This run uses the IHP SG13G2 PDK with a modified .lib file. The gates' delay, capacitance and power values were changed, so the results differ from those of the original IHP SG13G2. The other PDK files (.lef, .gds, wire RC) are unchanged.

<file path="config.mk">
export PLATFORM = ihp-sg13g2
export DESIGN_NAME = hazard_ctrl_multi
export DESIGN_NICKNAME = d
export VERILOG_FILES = /design/src/rtl/hazard_ctrl_multi.sv
export SDC_FILE = /design/constraint.sdc
export NUM_CORES = 1
export LEC_CHECK = 0
export BUFFER_PORTS_ARGS = -buffer_cell sg13g2_buf_2
export CORE_AREA = 20 20 86 89
export DETAILED_ROUTE_END_ITERATION = 16
export DIE_AREA = 0 0 106 109
export LIB_FILES = /design/modified/sg13g2_stdcell_typ_1p20V_25C.lib
export PLACE_DENSITY = 0.67
export SLEW_MARGIN = 0
export SYNTH_ARGS = -nofsm -noshare
export SYNTH_HDL_FRONTEND = slang
export SYNTH_SLANG_ARGS = --single-unit
</file>
<file path="constraint.sdc">
create_clock -name clock -period 1.6 [get_ports clock]
set_clock_uncertainty 0.15 [all_clocks]
set_input_delay 0.16 -clock clock [delete_from_list [all_inputs] [get_ports clock]]
set_output_delay 0.16 -clock clock [all_outputs]
set_load 0.1 [all_outputs]
</file>
<file path="src/rtl/hazard_ctrl_multi.sv">
// Issue/fetch hazard controller for NUM_FU RS classes, MAX_BR unresolved branches and a timed post-mispredict flush.
// Optional stall-cycle counter is built only when HAZARD_PERF_CNT_EN is defined.
//
// state | meaning
// RUN   | normal issue; hazards gate IF/IS combinationally
// FLUSH | post-misprediction hold; IF/IS stalled and flushed until fcnt reaches 0
module hazard_ctrl_multi #(
  parameter int NUM_FU       = 3,
  parameter int MAX_BR       = 4,
  parameter int FLUSH_CYCLES = 2,
  parameter int PERF_W       = 32
) (
  input  logic              clock,
  input  logic              reset,
  input  logic              is_valid_inst,
  input  logic [NUM_FU-1:0] is_fu_sel,
  input  logic              is_branch,
  input  logic [NUM_FU-1:0] rs_full,
  input  logic              rob_full,
  input  logic              lb_full,
  input  logic              commit_wr_mem,
  input  logic              lb_read_mem,
  input  logic              acu_rd_mem,
  input  logic [NUM_FU-1:0] wr_valid,
  input  logic [NUM_FU-1:0] wr_written,
  input  logic              br_resolve,
  input  logic              branch_misprediction,
  output logic              if_enable,
  output logic              if_is_enable,
  output logic              if_is_flush,
  output logic              rob_enable,
  output logic [NUM_FU-1:0] rs_enable,
  output logic [NUM_FU-1:0] wr_enable,
  output logic [NUM_FU-1:0] exec_stall,
  output logic              ld_exec_stall,
  output logic              lb_exec_stall,
  output logic [3:0]        br_cnt,
  output logic [PERF_W-1:0] stall_cnt
);

  localparam int FW = (FLUSH_CYCLES > 1) ? $clog2(FLUSH_CYCLES) : 1;
  localparam logic [FW-1:0] F_LOAD = (FLUSH_CYCLES > 0) ? FW'(FLUSH_CYCLES - 1) : '0;
  localparam logic [3:0] BR_MAX = 4'(MAX_BR);

  typedef enum logic {RUN, FLUSH} state_t;

  state_t        state;
  logic [FW-1:0] fcnt;

  logic sel_onehot;
  logic rs_hit;
  logic in_flush;
  logic br_full;
  logic is_stall;
  logic is_enable;
  logic mem_haz;
  logic br_inc;

  assign wr_enable     = ~wr_valid | wr_written;
  assign exec_stall    = ~wr_enable;
  assign ld_exec_stall = (acu_rd_mem & lb_full) | exec_stall[0];
  assign lb_exec_stall = commit_wr_mem | exec_stall[0];

  // A zero or multi-hot class select never allocates an RS entry.
  assign sel_onehot = (is_fu_sel != '0) && ((is_fu_sel & (is_fu_sel - NUM_FU'(1))) == '0);
  assign rs_hit     = |(is_fu_sel & rs_full);
  assign in_flush   = (state == FLUSH);
  assign br_full    = is_branch & (br_cnt == BR_MAX);
  assign is_stall   = rob_full | rs_hit | br_full | in_flush;
  assign is_enable  = ~is_stall & is_valid_inst & ~branch_misprediction;

  assign rob_enable = is_enable;
  assign rs_enable  = sel_onehot ? (is_fu_sel & {NUM_FU{is_enable}}) : '0;

  assign mem_haz      = commit_wr_mem | lb_read_mem;
  assign if_enable    = ~(mem_haz | is_stall);
  assign if_is_enable = ~is_stall;
  assign if_is_flush  = branch_misprediction | in_flush | (mem_haz & ~is_stall);

  assign br_inc = is_branch & is_enable;

  // A misprediction squashes every younger branch, so it wins over inc/dec.
  always_ff @(posedge clock) begin
    if (reset) begin
      br_cnt <= 4'd0;
    end else if (branch_misprediction) begin
      br_cnt <= 4'd0;
    end else if (br_inc && !br_resolve) begin
      br_cnt <= br_cnt + 4'd1;
    end else if (br_resolve && !br_inc && (br_cnt != 4'd0)) begin
      br_cnt <= br_cnt - 4'd1;
    end
  end

  always_ff @(posedge clock) begin
    if (reset) begin
      state <= RUN;
      fcnt  <= '0;
    end else begin
      case (state)
        RUN: begin
          if (branch_misprediction && (FLUSH_CYCLES > 0)) begin
            state <= FLUSH;
            fcnt  <= F_LOAD;
          end
        end
        FLUSH: begin
          if (branch_misprediction) begin
            fcnt <= F_LOAD;
          end else if (fcnt == '0) begin
            state <= RUN;
          end else begin
            fcnt <= fcnt - 1'b1;
          end
        end
        default: begin
          state <= RUN;
          fcnt  <= '0;
        end
      endcase
    end
  end

`ifdef HAZARD_PERF_CNT_EN
  logic [PERF_W-1:0] stall_q;

  always_ff @(posedge clock) begin
    if (reset) begin
      stall_q <= '0;
    end else if (is_valid_inst && is_stall && (stall_q != '1)) begin
      stall_q <= stall_q + PERF_W'(1);
    end
  end

  assign stall_cnt = stall_q;
`else
  assign stall_cnt = '0;
`endif

endmodule

</file>
<file path="ihp-sg13g2_excerpts/config.mk">
# From ihp-sg13g2/config.mk (excerpt)
# A value set with ?= is a default, which the design's own settings replace.
export DONT_USE_CELLS += \
sg13g2_lgcp_1 \
sg13g2_sighold \
sg13g2_slgcp_1 \
sg13g2_dfrbp_2
export IO_PLACER_V ?= Metal2
export IO_PLACER_H ?= Metal3
export CORE_MARGIN ?= 17.5
export PLACE_DENSITY ?= 0.65
export MIN_ROUTING_LAYER    ?= Metal2
export MAX_ROUTING_LAYER    ?= Metal5
</file>
<file path="ihp-sg13g2_excerpts/tech.lef">
# From ihp-sg13g2/lef/sg13g2_tech.lef (excerpt)
LAYER Metal2
  TYPE ROUTING ;
  DIRECTION VERTICAL ;
  PITCH 0.48 ;
  WIDTH 0.20 ;
END Metal2
LAYER Metal3
  TYPE ROUTING ;
  DIRECTION HORIZONTAL ;
  PITCH 0.42 ;
  WIDTH 0.20 ;
END Metal3
LAYER Metal4
  TYPE ROUTING ;
  DIRECTION VERTICAL ;
  PITCH 0.48 ;
  WIDTH 0.20 ;
END Metal4
LAYER Metal5
  TYPE ROUTING ;
  DIRECTION HORIZONTAL ;
  PITCH 0.42 ;
  WIDTH 0.20 ;
END Metal5
# From ihp-sg13g2/lef/sg13g2_stdcell.lef (excerpt)
SITE CoreSite
  CLASS CORE ;
  SIZE 0.48 BY 3.78 ;
END CoreSite
</file>
<file path="ihp-sg13g2_excerpts/setRC.tcl">
# From ihp-sg13g2/setRC.tcl (excerpt)
# Resistance in kohm and capacitance in pF, per um of wire. Final timing uses extracted values instead.
set_layer_rc -layer Metal2 -resistance 2.53519E-03 -capacitance 1.69121E-04
set_layer_rc -layer Metal3 -resistance 1.54329E-03 -capacitance 1.82832E-04
set_layer_rc -layer Metal4 -resistance 6.31424E-04 -capacitance 1.66454E-04
set_layer_rc -layer Metal5 -resistance 6.84051E-04 -capacitance 8.57431E-05
set_wire_rc -signal -resistance 2.07259E-03 -capacitance 1.73072E-04
set_wire_rc -clock -resistance 2.48603E-03 -capacitance 1.44812E-04
</file>
<file path="ihp-sg13g2_excerpts/modified/cells.lib">
/* Modified .lib (not the original IHP SG13G2 values) */
/* Excerpt of the modified library that the flow read. Cells: for some kinds of gate, the type with
   the most total area after synthesis (run 1). Some cells of the worst setup path after layout (run
   1) are included. Some of that path's arcs have their delay table, with only the index points near
   the path's slews and loads. The other tables are samples, cut to their first index points.
   Everything else is left out. */
/* /design/modified/sg13g2_stdcell_typ_1p20V_25C.lib (modified) */
library (sg13g2_stdcell_typ_1p20V_25C) {
  delay_model : table_lookup;
  capacitive_load_unit (1,pf);
  leakage_power_unit : "1pW";
  time_unit : "1ns";
  voltage_unit : "1V";
  input_threshold_pct_fall : 50;
  input_threshold_pct_rise : 50;
  nom_voltage : 1.2;
  output_threshold_pct_fall : 50;
  output_threshold_pct_rise : 50;
  slew_lower_threshold_pct_fall : 20;
  slew_lower_threshold_pct_rise : 20;
  slew_upper_threshold_pct_fall : 80;
  slew_upper_threshold_pct_rise : 80;
  power_lut_template (POWER_7x7ds1) {
    variable_1 : input_transition_time;
    variable_2 : total_output_net_capacitance;
  }
  lu_table_template (TIMING_DELAY_7x7ds1) {
    variable_1 : input_net_transition;
    variable_2 : total_output_net_capacitance;
  }
  power_lut_template (passive_POWER_7x1ds1) {
    variable_1 : input_transition_time;
  }
  cell (sg13g2_a21o_1) {
    area : 12.7008;
    cell_leakage_power : 204.202;
    pin (X) {
      direction : "output";
      function : "((A1*A2)+B1)";
      max_capacitance : 0.3;
      timing () {
        related_pin : "A1";
        timing_sense : positive_unate;
        timing_type : combinational;
        cell_rise (TIMING_DELAY_7x7ds1) {
          index_1 ("0.0186, 0.0966");
          index_2 ("0.001, 0.0234, 0.039");
          values ( \
            "0.0807687, 0.15146, 0.195473", \
            "0.116643, 0.187459, 0.231451" \
          );
        }
      }
    }
    pin (A1) {
      direction : "input";
      capacitance : 0.00239147;
    }
    pin (A2) {
      direction : "input";
      capacitance : 0.00247046;
    }
    pin (B1) {
      direction : "input";
      capacitance : 0.00231583;
    }
  }
  cell (sg13g2_and2_1) {
    area : 9.072;
    cell_leakage_power : 161.004;
    pin (X) {
      direction : "output";
      function : "(A*B)";
      max_capacitance : 0.3;
      timing () {
        related_pin : "A";
        timing_sense : positive_unate;
        timing_type : combinational;
        cell_rise (TIMING_DELAY_7x7ds1) {
          index_1 ("0.0186, 0.0966");
          index_2 ("0.001, 0.0234, 0.039");
          values ( \
            "0.0510491, 0.104013, 0.137664", \
            "0.0758351, 0.129549, 0.163141" \
          );
        }
      }
    }
    pin (A) {
      direction : "input";
      capacitance : 0.00221203;
    }
    pin (B) {
      direction : "input";
      capacitance : 0.00220642;
    }
  }
  cell (sg13g2_buf_1) {
    area : 7.2576;
    cell_leakage_power : 122.452;
    pin (X) {
      direction : "output";
      function : "A";
      max_capacitance : 0.3;
      internal_power () {
        related_pin : "A";
        rise_power (POWER_7x7ds1) {
          index_1 ("0.0186, 0.0966");
          index_2 ("0.001, 0.0234, 0.039");
          values ( \
            "0.00811448, 0.00869668, 0.00868172", \
            "0.00772913, 0.00820634, 0.00831539" \
          );
        }
      }
    }
    pin (A) {
      direction : "input";
      capacitance : 0.00174281;
    }
  }
  cell (sg13g2_buf_8) {
    area : 23.5872;
    pin (X) {
      direction : "output";
      function : "A";
      max_capacitance : 2.4;
      timing () {
        related_pin : "A";
        timing_sense : positive_unate;
        timing_type : combinational;
        cell_rise (TIMING_DELAY_7x7ds1) {
          index_1 ("0.174, 0.3294");
          index_2 ("0.001, 0.1872");
          values ( \
            "0.118276, 0.194256", \
            "0.153844, 0.234287" \
          );
        }
      }
    }
    pin (A) {
      direction : "input";
      capacitance : 0.00659565;
    }
  }
  cell (sg13g2_dfrbpq_1) {
    area : 48.9888;
    cell_leakage_power : 888.298;
    pin (Q) {
      direction : "output";
      function : "IQ";
      max_capacitance : 0.3;
    }
    pin (CLK) {
      direction : "input";
      capacitance : 0.00240962;
      internal_power () {
        rise_power (passive_POWER_7x1ds1) {
          index_1 ("0.0186, 0.0966, 0.174");
          values ( \
            "0.0181168, 0.0174832, 0.0175265" \
          );
        }
      }
    }
    pin (D) {
      direction : "input";
      capacitance : 0.00123507;
    }
    pin (RESET_B) {
      direction : "input";
      capacitance : 0.00442539;
    }
    ff (IQ,IQN) {
      clear : "RESET_B'";
      clocked_on : "CLK";
      next_state : "D";
    }
  }
  cell (sg13g2_dfrbpq_2) {
    area : 50.8032;
    pin (Q) {
      direction : "output";
      function : "IQ";
      max_capacitance : 0.6;
      timing () {
        related_pin : "CLK";
        timing_sense : non_unate;
        timing_type : rising_edge;
        cell_fall (TIMING_DELAY_7x7ds1) {
          index_1 ("0.0186, 0.0966");
          index_2 ("0.001, 0.0468, 0.078");
          values ( \
            "0.205159, 0.281878, 0.325", \
            "0.251379, 0.328009, 0.371178" \
          );
        }
      }
    }
    pin (CLK) {
      direction : "input";
      capacitance : 0.00241778;
    }
    pin (D) {
      direction : "input";
      capacitance : 0.00123825;
    }
    pin (RESET_B) {
      direction : "input";
      capacitance : 0.00446373;
    }
    ff (IQ,IQN) {
      clear : "RESET_B'";
      clocked_on : "CLK";
      next_state : "D";
    }
  }
  cell (sg13g2_inv_1) {
    area : 5.4432;
    cell_leakage_power : 63.0032;
    pin (Y) {
      direction : "output";
      function : "!(A)";
      max_capacitance : 0.3;
      timing () {
        related_pin : "A";
        timing_sense : negative_unate;
        timing_type : combinational;
        cell_rise (TIMING_DELAY_7x7ds1) {
          index_1 ("0.0186, 0.0966, 0.174");
          index_2 ("0.001, 0.0234");
          values ( \
            "0.0211816, 0.0874438", \
            "0.0410284, 0.1312", \
            "0.0509431, 0.165861" \
          );
        }
      }
    }
    pin (A) {
      direction : "input";
      capacitance : 0.00263805;
    }
  }
  cell (sg13g2_mux2_1) {
    area : 18.144;
    cell_leakage_power : 295.607;
    pin (X) {
      direction : "output";
      function : "(!S*A0)+(S*A1)";
      max_capacitance : 0.3;
      timing () {
        related_pin : "A0";
        timing_sense : positive_unate;
        timing_type : combinational;
        cell_rise (TIMING_DELAY_7x7ds1) {
          index_1 ("0.0186, 0.0966");
          index_2 ("0.001, 0.0234, 0.039");
          values ( \
            "0.0606548, 0.114873, 0.148953", \
            "0.08792, 0.142394, 0.176548" \
          );
        }
      }
      internal_power () {
        related_pin : "S";
        rise_power (POWER_7x7ds1) {
          index_1 ("0.0186, 0.0966, 0.174");
          index_2 ("0.001, 0.0234");
          values ( \
            "0.0137059, 0.0142806", \
            "0.013568, 0.0141136", \
            "0.0135209, 0.0139595" \
          );
        }
      }
    }
    pin (A0) {
      direction : "input";
      capacitance : 0.00247469;
    }
    pin (A1) {
      direction : "input";
      capacitance : 0.0025673;
    }
    pin (S) {
      direction : "input";
      capacitance : 0.00449478;
    }
  }
  cell (sg13g2_nand2b_1) {
    area : 9.072;
    cell_leakage_power : 257.236;
    pin (Y) {
      direction : "output";
      function : "!(!A_N*B)";
      max_capacitance : 0.3;
    }
    pin (A_N) {
      direction : "input";
      capacitance : 0.00217491;
    }
    pin (B) {
      direction : "input";
      capacitance : 0.00293461;
    }
  }
  cell (sg13g2_nand3_1) {
    area : 9.072;
    pin (Y) {
      direction : "output";
      function : "!(A*B*C)";
      max_capacitance : 0.3;
      timing () {
        related_pin : "C";
        timing_sense : negative_unate;
        timing_type : combinational;
        cell_fall (TIMING_DELAY_7x7ds1) {
          index_1 ("0.0186, 0.0966");
          index_2 ("0.001, 0.0234");
          values ( \
            "0.0691528, 0.232941", \
            "0.1003, 0.270753" \
          );
        }
      }
    }
    pin (A) {
      direction : "input";
      capacitance : 0.00279338;
    }
    pin (B) {
      direction : "input";
      capacitance : 0.00291921;
    }
    pin (C) {
      direction : "input";
      capacitance : 0.00288979;
    }
  }
  cell (sg13g2_nor2_1) {
    area : 7.2576;
    cell_leakage_power : 150.092;
    pin (Y) {
      direction : "output";
      function : "!(A+B)";
      max_capacitance : 0.3;
    }
    pin (A) {
      direction : "input";
      capacitance : 0.00288865;
    }
    pin (B) {
      direction : "input";
      capacitance : 0.00277311;
    }
  }
  cell (sg13g2_nor2_2) {
    area : 10.8864;
    pin (Y) {
      direction : "output";
      function : "!(A+B)";
      max_capacitance : 0.3;
      timing () {
        related_pin : "B";
        timing_sense : negative_unate;
        timing_type : combinational;
        cell_rise (TIMING_DELAY_7x7ds1) {
          index_1 ("0.0186, 0.0966");
          index_2 ("0.001, 0.0234, 0.039");
          values ( \
            "0.0437959, 0.140037, 0.204415", \
            "0.0727347, 0.187871, 0.253694" \
          );
        }
      }
    }
    pin (A) {
      direction : "input";
      capacitance : 0.00551315;
    }
    pin (B) {
      direction : "input";
      capacitance : 0.0053241;
    }
  }
  cell (sg13g2_nor4_2) {
    area : 21.7728;
    pin (Y) {
      direction : "output";
      function : "!(A+B+C+D)";
      max_capacitance : 0.6;
      timing () {
        related_pin : "D";
        timing_sense : negative_unate;
        timing_type : combinational;
        cell_rise (TIMING_DELAY_7x7ds1) {
          index_1 ("0.0186, 0.0966, 0.174");
          index_2 ("0.001, 0.0468");
          values ( \
            "0.0877949, 0.479279", \
            "0.122017, 0.515399", \
            "0.147218, 0.553899" \
          );
        }
      }
    }
    pin (A) {
      direction : "input";
      capacitance : 0.00547094;
    }
    pin (B) {
      direction : "input";
      capacitance : 0.0054313;
    }
    pin (C) {
      direction : "input";
      capacitance : 0.00538846;
    }
    pin (D) {
      direction : "input";
      capacitance : 0.00525727;
    }
  }
  cell (sg13g2_o21ai_1) {
    area : 9.072;
    cell_leakage_power : 178.562;
    pin (Y) {
      direction : "output";
      function : "!((A1+A2)*B1)";
      max_capacitance : 0.3;
      timing () {
        related_pin : "A1";
        timing_sense : negative_unate;
        timing_type : combinational;
        cell_rise (TIMING_DELAY_7x7ds1) {
          index_1 ("0.0186, 0.0966, 0.174");
          index_2 ("0.001, 0.0234");
          values ( \
            "0.070852, 0.237045", \
            "0.101069, 0.271394", \
            "0.120717, 0.300791" \
          );
        }
      }
    }
    pin (A1) {
      direction : "input";
      capacitance : 0.00343898;
    }
    pin (A2) {
      direction : "input";
      capacitance : 0.00340741;
    }
    pin (B1) {
      direction : "input";
      capacitance : 0.00327382;
    }
  }
  cell (sg13g2_or2_1) {
    area : 9.072;
    cell_leakage_power : 124.087;
    pin (X) {
      direction : "output";
      function : "(A+B)";
      max_capacitance : 0.3;
    }
    pin (A) {
      direction : "input";
      capacitance : 0.00185156;
    }
    pin (B) {
      direction : "input";
      capacitance : 0.00172284;
    }
  }
  cell (sg13g2_or2_2) {
    area : 10.8864;
    pin (X) {
      direction : "output";
      function : "(A+B)";
      max_capacitance : 0.6;
      timing () {
        related_pin : "B";
        timing_sense : positive_unate;
        timing_type : combinational;
        cell_fall (TIMING_DELAY_7x7ds1) {
          index_1 ("0.0186, 0.0966, 0.174");
          index_2 ("0.001, 0.0468");
          values ( \
            "0.153064, 0.258329", \
            "0.199069, 0.304662", \
            "0.23653, 0.34402" \
          );
        }
      }
    }
    pin (A) {
      direction : "input";
      capacitance : 0.00184207;
    }
    pin (B) {
      direction : "input";
      capacitance : 0.00171272;
    }
  }
  cell (sg13g2_tiehi) {
    area : 7.2576;
    cell_leakage_power : 82.4539;
    pin (L_HI) {
      direction : "output";
      function : "1";
    }
  }
}
</file>
The following results are with the modified .lib, not the original.
[Word level (Yosys, flattened, before mapping)]
Cells that the tools add are included.
Word-level totals
  register bits after elaboration: 6
  latch bits: 0
  bits in writable memories: 0
  memory bits (read-only): 0
  bits of input ports: 23
  output and inout bits: 51
  memories kept: 0
Cells by class
  $add $sub $neg: 4
  $mul: 0
  div/mod/pow operators: 0
  $lt $le $gt $ge: 0
  eq/ne operators: 2
  shift operators: 0
  mux-type cells: 11
  bitwise operators: 25
  reductions and logical operators: 12
Operator list (count)
  AND 3 bit: 3
  OR 1 bit: 9
  two-way mux 4 bit: 2
  AND 1 bit: 6
  two-way mux 1 bit: 6
  inverter 3 bit: 2
  adder 4 x 1 -> 4 bit, second input constant: 1
  equality test 4 x 3 -> 1 bit, second input constant: 1
  logical AND 1 bit: 4
  inverter 1 bit: 4
  case mux 1 bit (2 select lines): 2
  nonzero test 4 bit: 1
  subtractor 4 x 1 -> 4 bit, second input constant: 1
  logical NOT 3 bit: 1
  two-way mux 3 bit: 1
  OR 3 bit: 1
  nonzero test 3 bit: 1
  OR reduction 3 bit: 1
  subtractor 3 x 1 -> 3 bit, second input constant: 1
  logical NOT 1 bit: 2
  inequality test 2 bit, second input constant: 1
  nonzero test 2 bit: 1
  OR reduction 2 bit: 1
  subtractor 1 bit, second input constant: 1

[Longest topological paths before layout]
Gate-level depths: netlist (run 1).
  depth after elaboration: 14
  gate-level depth with buffers: 6

[Worst setup path before layout (run 1)]
OpenSTA, ideal clock, no wires.
  path type: flip-flop to output port
  start point: register br_cnt[0]
  end point: output port rs_enable[0]
  data arrival time: 2.226 ns
  required time: 1.290 ns
  path slack: -0.936 ns
  cell stages (with the launch flop): 7
  path through: dfrbpq_1 > buf_8 > nor3_1 > and3_1 > or2_2 > nand2b_2 > nor4_2
On the way
  word-level cells in the longest chain between the ends: 9
Ends and longest elaborated chain
  from (decl): line 37  | output logic [3:0] br_cnt,
  from (signal assigned): line 89  | br_cnt <= br_cnt + 4'd1;
  from (signal assigned): line 91  | br_cnt <= br_cnt - 4'd1;
  equality test 4 x 3 -> 1 bit: line 68  | assign br_full = is_branch & (br_cnt == BR_MAX);
  AND 1 bit: line 68
  OR 1 bit (2 in series): line 69  | assign is_stall = rob_full | rs_hit | br_full | in_flush;
  inverter 1 bit: line 70  | assign is_enable = ~is_stall & is_valid_inst & ~branch_misprediction;
  AND 1 bit (2 in series): line 70
  AND 3 bit: line 73  | assign rs_enable = sel_onehot ? (is_fu_sel & {NUM_FU{is_enable}}) : '0;
  two-way mux 3 bit: line 73
  to (decl): line 32  | output logic [NUM_FU-1:0] rs_enable,
Every way passes these cells.

[Final worst setup path (run 1)]
  start point: register state, in the netlist in_flush
  end point: output port rs_enable[1]
On the way
  word-level cells in the longest chain between the ends: 6
Ends and longest elaborated chain
  from (decl): line 47  | state_t state;
  from (signal assigned): line 97  | state <= RUN;
  from (signal assigned): line 103  | state <= FLUSH;
  from (signal assigned): line 111  | state <= RUN;
  OR 1 bit: line 69
  inverter 1 bit: line 70
  AND 1 bit (2 in series): line 70
  AND 3 bit: line 73
  two-way mux 3 bit: line 73
Every way passes these cells.

[Use of the excerpt's cells after synthesis (run 1)]
Instances and area
  dfrbpq_1: count 6, area 293.9 um^2
  buf_1: count 32, area 232.2 um^2
  mux2_1: count 8, area 145.2 um^2
  inv_1: count 10, area 54.4 um^2
  nor2_1: count 7, area 50.8 um^2
  nor4_2: count 2, area 43.5 um^2
  and2_1: count 4, area 36.3 um^2
  nand2b_1: count 4, area 36.3 um^2
  nand3_1: count 3, area 27.2 um^2
  a21o_1: count 2, area 25.4 um^2
  buf_8: count 1, area 23.6 um^2
  or2_1: count 2, area 18.1 um^2
  nor2_2: count 1, area 10.9 um^2
  or2_2: count 1, area 10.9 um^2
  o21ai_1: count 1, area 9.1 um^2
  tiehi: count 1, area 7.3 um^2
  other types (13): count 20, area 206.8 um^2
  total: count 105, area 1231.9 um^2

[Slew, load and delay along the final worst setup path (run 1)]
Loads are pin plus wire capacitance. Wire resistance can move a delay away from a plain table lookup.
Launch
  path type: flip-flop to output port
  clock arrival at the launching flip-flop: 0.1384 ns
Arcs
  dfrbpq_2: timing arc CLK -> Q, edges rise -> fall, input wire delay 0.0000 ns, input transition 0.0378 ns, fanout 2, load 0.0081 pF, arc delay 0.2284 ns
  nor2_2: timing arc B -> Y, edges fall -> rise, input wire delay 0.0001 ns, input transition 0.0328 ns, fanout 1, load 0.0046 pF, arc delay 0.0651 ns
  nand3_1: timing arc C -> Y, edges rise -> fall, input wire delay 0.0000 ns, input transition 0.0546 ns, fanout 2, load 0.0050 pF, arc delay 0.1131 ns
  or2_2: timing arc B -> X, edges fall -> fall, input wire delay 0.0000 ns, input transition 0.0867 ns, fanout 2, load 0.0046 pF, arc delay 0.2015 ns
  nand2b_2: timing arc A_N -> Y, edges fall -> fall, input wire delay 0.0000 ns, input transition 0.0482 ns, fanout 2, load 0.0102 pF, arc delay 0.1446 ns
  buf_1: timing arc A -> X, edges fall -> fall, input wire delay 0.0000 ns, input transition 0.0639 ns, fanout 3, load 0.0144 pF, arc delay 0.1052 ns
  nor4_2: timing arc D -> Y, edges fall -> rise, input wire delay 0.0002 ns, input transition 0.0537 ns, fanout 1, load 0.0098 pF, arc delay 0.1790 ns
  buf_8: timing arc A -> X, edges rise -> rise, input wire delay 0.0001 ns, input transition 0.2000 ns, fanout 1, load 0.1045 pF, arc delay 0.1659 ns
At the end point
  data arrival time: 1.3433 ns
  required time: 1.2900 ns
  path slack: -0.0533 ns

The following results are with the modified .lib, not the original.
==> key figures, run 1 <==
Timing
  – Worst-Margin Slew: 0.265 ns
  – Setup violations, final: 3
  – Max-slew headroom: 0.894
  – Fin crit period: 1.65 ns
  – Unrepaired setup endpoints after global routing: true
  – Hold Fails Final Rpt: 0
  – Worst setup margin: -0.0533 ns
  – Final slew viol count: 0
  – Achievable Freq: 605 MHz
  – Fin crit share: 1.03
  – Hold slack: 0.0726 ns
  – Max-fanout violation count: 0

Global route
  – Vias in the first global route: 722
  – Overflow left after global routing: 0
  – Largest net degree at the start of global routing: 9
  – First-pass GRT wire length: 5.36 mm
  – Initial antenna violation count: 0
  – Gr usage total: 0.0439

Yosys
  – Yosys top cell area share: 0.239
  – Top post-synthesis cells by area: dfrbpq_1 24%, buf_1 19%, mux2_1 12%, inv_1 4.4%, nor2_1 4.1%
  – Prevailing post-synth register cell: dfrbpq_1
  – Post-Syn Area per Cell: 11.7 um^2
  – Synthesis Warnings: 1
  – Yosys cell types: 29
  – Synth Register Bits: 6
  – Cell Area, Synth: 1230 um^2
  – Sequential element share of the synthesized area: 0.239
  – Syn Inst Count: 105
  – Yosys top cell by area: dfrbpq_1

Clocking
  – Worst-Skew Late Latency: 0.14 ns
  – CTS sink cnt: 6
  – H-tree depth: 1
  – Num CTS Buffers: 3
  – Clk pin slew, worst setup/hold paths: 0.04 ns
  – Root buf cell: buf_2
  – CTS tree: built
  – Clock buffer depth: 2
  – CTS Hold Bufs: 0

Drt
  – Routed WL: 3.79 mm
  – Pre-Repair DR Iteration Count: 4
  – DRC: 0
  – DR WL/cell: 23.1 um
  – Number of vias per cell: 4.20
  – Vias: 689
  – Antenna Violating Nets Remaining: 0
  – Iteration-0 DRC Markers: 62

Worst setup path
  – FF-to-FF Start: in_flush
  – Critical path class: register to output pin
  – Required @ worst endpoint: 1.29 ns
  – Critical-path maximum fanout: 3
  – Startpoint types: register
  – Crit path DAT: 1.34 ns
  – Endpoint class of the critical path: output pin
  – Critical Path Source: in_flush

Die
  – Die width: 106 um
  – Die area: 11600 um^2
  – Initial core utilization: 0.292
  – Core footprint: 4230 um^2
  – Rows: 17
  – Die Span Y: 109 um
  – Num tapcells: 0
  – Io pins: 74

Outcome
  – Violations in the final reports: negative setup slack
  – Outcome: finished with violations

Finish
  – N_diodes: 0
  – Fraction of layout instances using a drive strength above 1: 0.366
  – Final Cell Area: 1800 um^2
  – Final core utilization: 0.426
  – Post-layout nets: 188
  – Fillers: 281
  – Area growth syn-to-layout: 46.1%

Place
  – Placed cell areas: 1650 um^2
  – Post-detail-place hpwl: 3.31 mm
  – IO buf count: 41
  – Gpl congestion: 0.591

Power and ir drop
  – Total Power: 717 uW
  – PD cells: 398 nW/um^2
  – P_leak: 0.224 uW
  – Worst IR Drop VDD: 4690 uV

Worst hold path
  – Hold Path Class: input port to register
  – Hold Path Origin: reset

Run
  – Max-cap violations: 0
metal layers:
metal   routed length, um  part of all wire  GRT usage  vias to the layer above
Metal4                 47             0.012          0                        2
Metal1                  -                 -          -                      388
Metal2               1880              0.50      0.103                      285
Metal3               1810              0.48     0.0755                       14
Metal5                 48             0.013          0                        -
kinds of logic after synthesis:
family                 after synthesis  synth area share
AOI/OAI and AO/OA                    6            0.0515
buffers and inverters               44             0.264
DFF                                  6             0.239
muxes                                8             0.118
other                                2            0.0118
and+or+nand+nor                     39             0.317
cell type report:
cell class,count,area [um^2],area share
Inverter,10,63.5,0.0353
Tie cell,38,276,0.153
Multi-Input combinational cell,53,608,0.338
Clock buffer,4,34.5,0.0192
Timing Repair Buffer,53,517,0.287
Sequential cell,6,301,0.167
repair_timing:
item | 4_1_cts | 5_1_grt
setup buffers | 3 | 4
pin swaps | 4 | 4
endpoints found under the setup margin | 3 | 4
gates resized for setup | 5 | 4
layout by cell type (no fill, tap or decap), drive strengths merged:
| cell | n |
|---|---|
| nand2b | 5 |
| nand3 | 3 |
| dfrbpq | 6 |
| or3 | 1 |
| tiehi | 6 |
| and2 | 4 |
| tielo | 32 |
| o21ai | 1 |
| a21o | 2 |
| inv | 10 |
| nor3 | 6 |
| nor2 | 8 |
| nor2b | 2 |
| nand4 | 1 |
| buf | 57 |
| nor4 | 2 |
| a22oi | 1 |
| nand2 | 3 |
| or2 | 3 |
| mux2 | 8 |
| a21oi | 2 |
| and3 | 1 |
critical path, cell delays in order (launching register included):
cell and delay (ns):
dfrbpq_2 0.23, nor2_2 0.07, nand3_1 0.11, or2_2 0.20
nand2b_2 0.14, buf_1 0.11, nor4_2 0.18, buf_8 0.17
power breakdown:
group / total, uW / switching, uW / internal (uW)
Sequential: 340 / 0.996 / 339
Clock: 92.2 / 30.0 / 62.0
Combinational: 284 / 233 / 51.1
Total: 717 / 264 / 453
cells in the mapped netlist, types with 2 or more instances:
library cell	n
a21oi_1	2
mux2_1	8
and2_1	4
nand2_1	3
nand3_1	3
nor3_1	5
nand2b_1	4
buf_1	32
or2_1	2
a21o_1	2
nor4_2	2
inv_1	10
nor2_1	7
dfrbpq_1	6
state kept, by name (all words and copies together), names as in the netlist:
name      count
br_cnt        4
fcnt          1
in_flush      1
path summary, 6_finish.rpt:
path | slack (ns) | to | cells past startpoint
worst min register to register | 0.22 | fcnt | 2
worst max register to register | 0.14 | br_cnt[0] | 8
worst max-delay path | -0.05 | rs_enable[1] | 7
worst min-delay path | 0.07 | in_flush | 2
through the flow:
stage          instances  setup WS [ns]  TNS [ns]
6_report             164        -0.0533    -0.110
5_1_grt              164         -0.147    -0.378
4_1_cts              160        -0.0286   -0.0286
3_5_place_dp         153         0.0200         0
3_3_place_gp         153         0.0650         0
2_1_floorplan        141         -0.757     -3.45
Power figures use the tool's default switching activity.
==> run 2, diff against run 1 <==
--- a/config.mk
+++ b/config.mk
@@ -5,12 +5,13 @@
 export SDC_FILE = /design/constraint.sdc
 export NUM_CORES = 1
 export LEC_CHECK = 0
+export ABC_AREA = 1
 export BUFFER_PORTS_ARGS = -buffer_cell sg13g2_buf_2
-export CORE_AREA = 20 20 86 89
+export CORE_AREA = 20 20 83 86
 export DETAILED_ROUTE_END_ITERATION = 16
-export DIE_AREA = 0 0 106 109
+export DIE_AREA = 0 0 103 106
 export LIB_FILES = /design/modified/sg13g2_stdcell_typ_1p20V_25C.lib
-export PLACE_DENSITY = 0.67
+export PLACE_DENSITY = 0.72
 export SLEW_MARGIN = 0
 export SYNTH_ARGS = -nofsm -noshare
 export SYNTH_HDL_FRONTEND = slang
The following results are with the modified .lib, not the original.
==> run 2 against run 1 <==
Against the previous run: the flow now finishes without violations; cell area is 5.0% lower; worst setup slack better by 0.18 ns; combinational power is 1% higher; via count is 6.5% lower; first-iteration DRC count is 47% lower; hold slack better by 0.015 ns; critical path type unchanged; critical endpoint is now rs_enable[0]; largest cell class unchanged.
==> key figures, run 2 <==
Outcome
  – Outcome: finished clean

Timing
  – Max-slew headroom: 0.912 (+0.0177)
  – Achievable Freq: 680 MHz (+12%)
  – Fin crit period: 1.47 ns (-0.182 ns)
  – Fin crit share: 0.920 (-0.114)
  – Setup violations, final: 0 (-3)
  – Unrepaired setup endpoints after global routing: false
  – Hold Fails Final Rpt: 0 (unchanged)
  – Worst setup margin: 0.128 ns (+0.182 ns)
  – Max-fanout violation count: 0 (unchanged)
  – Worst-Margin Slew: 0.220 ns (-0.0444 ns)
  – Final slew viol count: 0 (unchanged)

Yosys
  – Cell Area, Synth: 1230 um^2 (-0.29%)
  – Most frequent cells after synthesis: 32 x buf_1, 15 x inv_1
  – Top post-synthesis cells by area: dfrbpq_1 24%, buf_1 19%, inv_1 6.6%, and2_1 4.4%, o21ai_1 4.4%
  – Yosys cell types: 27 (-6.9%)
  – Yosys top cell by area: dfrbpq_1
  – Yosys top cell area share: 0.239 (+0.000705)
  – Synth Register Bits: 6 (unchanged)
  – Most numerous cell in the Yosys netlist: buf_1
  – Sequential element share of the synthesized area: 0.239 (+0.000705)
  – Synthesis Warnings: 1 (unchanged)
  – Post-Syn Area per Cell: 10.9 um^2 (-7.4%)
  – Prevailing post-synth register cell: dfrbpq_1
  – Syn Inst Count: 113 (+7.6%)

Clocking
  – Num CTS Buffers: 3 (unchanged)
  – Post-cts resize count: 0 (-5)
  – Worst-Skew Late Latency: 0.14 ns (about the same)
  – H-tree depth: 1 (unchanged)
  – Clk pin slew, worst setup/hold paths: 0.04 ns (about the same)
  – CTS tree: built
  – Root buf cell: buf_2
  – Buffer count from post-CTS setup fixing: 0 (-3)
  – Clock buffer depth: 2 (unchanged)
  – CTS Hold Bufs: 0 (unchanged)
  – CTS sink cnt: 6 (unchanged)

Drt
  – Antenna Violating Nets Remaining: 0 (unchanged)
  – DRT Metal2 WL: 2.10 mm (+12%)
  – Metal4 routed WL: 32 um (-32%)
  – Metal3 WL post-DR: 1.37 mm (-24%)
  – Top Metal Used: Metal4
  – Vias: 644 (-6.5%)
  – Iteration-0 DRC Markers: 33 (-47%)
  – DR WL/cell: 21.8 um (-5.7%)
  – Routed WL: 3.51 mm (-7.4%)
  – Number of vias per cell: 4.00 (-4.8%)
  – Pre-Repair DR Iteration Count: 4 (unchanged)
  – DRC: 0 (unchanged)

Global route
  – Overflow left after global routing: 0 (unchanged)
  – First-pass GRT wire length: 5.18 mm (-3.5%)
  – Largest net degree at the start of global routing: 7 (-2)
  – Vias in the first global route: 748 (+3.6%)
  – Initial antenna violation count: 0 (unchanged)
  – Gr usage total: 0.0462 (+0.00237)

Die
  – Die width: 103 um (-2.8%)
  – Num tapcells: 0 (unchanged)
  – Die area: 10900 um^2 (-5.5%)
  – Core footprint: 3770 um^2 (-11%)
  – Rows: 16 (-1)
  – Die Span Y: 106 um (-2.8%)
  – Initial core utilization: 0.325 (+0.0339)
  – Io pins: 74 (unchanged)

Finish
  – Area growth syn-to-layout: 39.1%
  – Most common cell after layout, fill and taps aside: buf_2
  – Most flops, register: br_cnt
  – Largest register FFs: 4 (unchanged)
  – Final core utilization: 0.453 (+0.0270)
  – Most frequent cells in the layout: 44 x buf_2, 32 x tielo, 11 x inv_1
  – Fraction of layout instances using a drive strength above 1: 0.429 (+0.0627)
  – N_diodes: 0 (unchanged)
  – Post-layout nets: 185 (-1.6%)
  – Final Cell Area: 1710 um^2 (-5.0%)

Worst setup path
  – Crit path DAT: 1.16 ns (-0.18 ns)
  – Critical-path maximum fanout: 4 (+1)
  – Required @ worst endpoint: 1.29 ns (about the same)
  – CP cell instances: nor2_2 -> and2_1 -> and2_2 -> and3_2 -> inv_4 -> nor4_2 -> buf_2
  – Slowest CP cell: buf_2
  – Startpoint types: register
  – Endpoint class of the critical path: output pin
  – CP peak stage delay: 0.25 ns (+0.02 ns)
  – Critical path class: register to output pin

Power and ir drop
  – NetSw: 275 uW (+4.0%)
  – Worst IR Drop VDD: 3210 uV (-31%)
  – PD cells: 426 nW/um^2 (+6.9%)
  – P_leak: 0.193 uW (-14%)
  – Part of the power in registers: 0.473 (-0.002)
  – Clock network power share: 0.131 (+0.002)
  – Sw Ratio: 0.377 (+0.00906)
  – Combinational power share: 0.395 (-0.002)
  – Internal power: 453 uW (about the same)

Place
  – Placed cell areas: 1670 um^2 (+1.2%)
  – Gpl congestion: 0.595 (+0.66%)
  – Post-detail-place hpwl: 3.22 mm (-2.5%)
  – IO buf count: 41 (unchanged)
  – Pre-CTS WS: 0.225 ns (+0.205 ns)

Worst hold path
  – Hold Path Class: input port to register

Run
  – Max-cap violations: 0 (unchanged)
## run 2: per-layer routing
layer / global-route usage / vias up
Metal5: 0 / -
Metal4: 0 / 0
Metal3: 0.0695 / 8
Metal2: 0.124 / 253
Metal1: - / 383
## run 2: area by class of cell
| type | instances | area (um^2) |
|---|---|---|
| Clock buffer | 4 | 34.5 |
| Fill cell | 241 | 2060 |
| Inverter | 17 | 132 |
| Multi-Input combinational cell | 55 | 593 |
| Sequential cell | 6 | 301 |
| Tie cell | 38 | 276 |
| Timing Repair Buffer | 41 | 372 |
## run 2: path summary, 6_finish.rpt
kind / from / to / slack (ns) / cells after the start
worst max-delay path: in_flush / rs_enable[0] / 0.13 / 7
worst min-delay path: reset / fcnt / 0.09 / 4
worst max register to register: in_flush / br_cnt[3] / 0.22 / 10
worst min register to register: in_flush / fcnt / 0.22 / 1
## run 2: power groups by stage
| stage | Clock, uW | Combinational, uW | Sequential [uW] |
|---|---|---|---|
| floorplan | 0 | 252 | 352 |
| global placement | 0 | 282 | 348 |
| detailed placement | 0 | 284 | 348 |
| CTS | 99.2 | 284 | 344 |
| global route | 105 | 300 | 344 |
| finish | 95.6 | 288 | 344 |
## run 2: cells by family after synthesis
logic type / after synthesis / synth area share
other: 2 / 0.0118
buffers and inverters: 50 / 0.295
AND/OR/NAND/NOR: 36 / 0.282
XOR/XNOR: 3 / 0.0355
AO/OA/AOI/OAI: 16 / 0.136
flip-flops: 6 / 0.239
## run 2: worst max-delay path: cells and delay by family (launching register included)
family	cells	cell delay (ns)
buffers and inverters	2	0.28
DFF	1	0.24
and+or+nand+nor	5	0.49
## run 2: through the flow
stage               cells  setup TNS (ns)  total power (uW)  hold slack (ns)
floorplan             149           -1.62               604            0.130
detailed placement    157               0               633            0.214
global route          161               0               749            0.113
finish                161               0               728           0.0880
global placement      157               0               630            0.194
CTS                   161               0               728           0.0912
==> run 3, diff against run 2 <==
--- a/config.mk
+++ b/config.mk
@@ -5,7 +5,6 @@
 export SDC_FILE = /design/constraint.sdc
 export NUM_CORES = 1
 export LEC_CHECK = 0
-export ABC_AREA = 1
 export BUFFER_PORTS_ARGS = -buffer_cell sg13g2_buf_2
 export CORE_AREA = 20 20 83 86
 export DETAILED_ROUTE_END_ITERATION = 16
The following results are with the modified .lib, not the original.
==> run 3 against run 2 <==
Against the previous run: the run now ends with negative setup slack unresolved; fmax is 8.4% lower; sequential share of layout area is 1.1 points lower; combinational power hardly changed; first-iteration DRC count is 6.1% higher; largest cell class unchanged; highest routed layer unchanged.
==> key figures, run 3 (synthesis gave the netlist of run 1 again) <==
Finish
  – Area growth syn-to-layout: 47.9%
  – Most flops, register: br_cnt
  – Most common cell after layout, fill and taps aside: buf_2
  – FF+latch area: 301 um^2 (unchanged)
  – Fraction of layout instances using a drive strength above 1: 0.372 (-0.0566)
  – Largest register FFs: 4 (unchanged)
  – Fillers: 241 (unchanged)
  – Most frequent cells in the layout: 39 x buf_2, 32 x tielo, 12 x buf_1
  – Multi-input gate area: 608 um^2 (+2.4%)
  – N_diodes: 0 (unchanged)
  – Final core utilization: 0.483 (+0.0298)
  – Post-layout nets: 188 (+1.6%)

Global route
  – Overflow left after global routing: 0 (unchanged)
  – Initial antenna violation count: 0 (unchanged)
  – First-pass GRT wire length: 5.38 mm (+3.9%)
  – Vias in the first global route: 743 (-0.67%)
  – Gr usage total: 0.0475 (+0.00125)
  – Largest net degree at the start of global routing: 9 (+2)

Worst setup path
  – R2R setup slack: 0.12 ns (-0.10 ns)
  – Crit path DAT: 1.30 ns (+0.14 ns)
  – Endpoint class of the critical path: output pin
  – Critical Path Source: in_flush
  – CP delay by family, top: simple AND/OR/NAND/NOR gates
  – Required @ worst endpoint: 1.29 ns (about the same)
  – CP peak stage delay: 0.23 ns (-0.02 ns)
  – Slowest CP cell: dfrbpq_2
  – Reg2reg end: br_cnt[3]
  – CP cell instances: nor2_2 -> nand3_1 -> or2_2 -> nand2b_2 -> nor4_2 -> buf_8
  – FF-to-FF Start: in_flush
  – Critical-path maximum fanout: 4 (unchanged)
  – Startpoint types: register
  – Buf+Inv Stages, Crit Path: 1 (-1)
  – Critical path class: register to output pin
  – R2R depth: 10 (unchanged)

Drt
  – Pre-Repair DR Iteration Count: 4 (unchanged)
  – Number of vias per cell: 4.15 (+3.8%)
  – Routed WL: 3.79 mm (+8.0%)
  – DRC: 0 (unchanged)
  – DR WL/cell: 23.1 um (+6.0%)
  – Top Metal Used: Metal4
  – Vias: 681 (+5.7%)
  – Antenna Violating Nets Remaining: 0 (unchanged)
  – Iteration-0 DRC Markers: 35 (+6.1%)
  – Metal4 routed WL: 27 um (-16%)
  – DRT Metal2 WL: 1.85 mm (-12%)
  – Metal3 WL post-DR: 1.92 mm (+40%)

Timing
  – Fin crit share: 1.00 (+0.0843)
  – Worst-Margin Slew: 0.223 ns (+0.00313 ns)
  – Max-fanout violation count: 0 (unchanged)
  – Hold slack: 0.0535 ns (-0.0345 ns)
  – Achievable Freq: 623 MHz (-8.4%)
  – Setup violations, final: 1 (+1)
  – Max-slew headroom: 0.911 (-0.00125)
  – Final slew viol count: 0 (unchanged)
  – Hold Fails Final Rpt: 0 (unchanged)
  – Worst setup margin: -0.00642 ns (-0.135 ns)
  – Fin crit period: 1.61 ns (+0.135 ns)
  – Unrepaired setup endpoints after global routing: true

Clocking
  – Clk pin slew, worst setup/hold paths: 0.04 ns (about the same)
  – Num CTS Buffers: 3 (unchanged)
  – CTS tree: built
  – H-tree depth: 1 (unchanged)
  – Clock buffer depth: 2 (unchanged)
  – Root buf cell: buf_2
  – Worst-Skew Late Latency: 0.15 ns (about the same)
  – CTS sink cnt: 6 (unchanged)

Die
  – Die width: 103 um (unchanged)
  – Die Span Y: 106 um (unchanged)
  – Rows: 16 (unchanged)
  – Core footprint: 3770 um^2 (unchanged)
  – Initial core utilization: 0.326 (+0.000962)
  – Num tapcells: 0 (unchanged)
  – Die area: 10900 um^2 (unchanged)
  – Io pins: 74 (unchanged)

Power and ir drop
  – Worst IR Drop VDD: 2180 uV (-32%)
  – PD cells: 398 nW/um^2 (-6.5%)
  – P_leak: 0.185 uW (-4.2%)
  – Total Power: 726 uW (-0.32%)

Place
  – Gpl congestion: 0.591 (-0.69%)
  – Post-detail-place hpwl: 3.25 mm (+0.76%)
  – IO buf count: 41 (unchanged)

Run
  – Max-cap violations: 0 (unchanged)

Worst hold path
  – Hold Path Origin: reset
  – Hold Path End: in_flush
  – Hold Path Class: input port to register
  – Worst hold path depth: 2 (-2)

Outcome
  – Outcome: finished with violations
  – Violations in the final reports: negative setup slack
## run 3: cell types whose count changed in the layout (fill, tap and decap cells not counted), moves of 4 or more
cell,change
buf_1,+11
mux2_1,+8
buf_2,-5
buf_8,+5
o21ai_1,-5
inv_1,-4
nor3_1,+4
## run 3: repair_timing
| action | 4_1_cts | 5_1_grt |
|---|---|---|
| pin swaps | 4 | 5 |
| setup buffers | 6 | 2 |
| setup endpoints to repair | 3 | 10 |
| gates resized for setup | 5 | 7 |
| gates cloned | 0 | 0 |
| hold buffers | 0 | 0 |
## run 3: final cells by class
type	count	share of cell area
Multi-Input combinational cell	53	0.334
Tie cell	38	0.151
Inverter	10	0.0349
Timing Repair Buffer	53	0.296
Sequential cell	6	0.165
Clock buffer	4	0.0189
## run 3: per-stage QoR
step	area (um^2)	instances	setup TNS [ns]	setup WS [ns]
after CTS	1770	164	-0.0333	-0.0333
final	1820	164	-0.00642	-0.00642
after detailed placement	1660	154	0	0.0171
after floorplan	1520	141	-3.45	-0.757
after global placement	1660	154	0	0.0655
after global routing	1820	164	-0.269	-0.123
## run 3: routing by layer
metal   GRT usage  vias up
Metal3     0.0797        7
Metal2      0.115      287
Metal1          -      387
Metal4          0        0
Metal5          0        -
## run 3: report_power, final
group | switching (uW) | internal, uW | total [uW]
Sequential | 0.986 | 339 | 340
Clock | 33.5 | 62.1 | 95.7
Combinational | 234 | 55.7 | 290
Total | 268 | 457 | 726
## run 3: worst max-delay path by stage
stage / end / cells after the start
CTS: rs_enable[1] / 6
detailed placement: rs_enable[0] / 7
global route: rs_enable[1] / 6
finish: rs_enable[1] / 6
global placement: rs_enable[0] / 7
floorplan: rs_enable[0] / 6
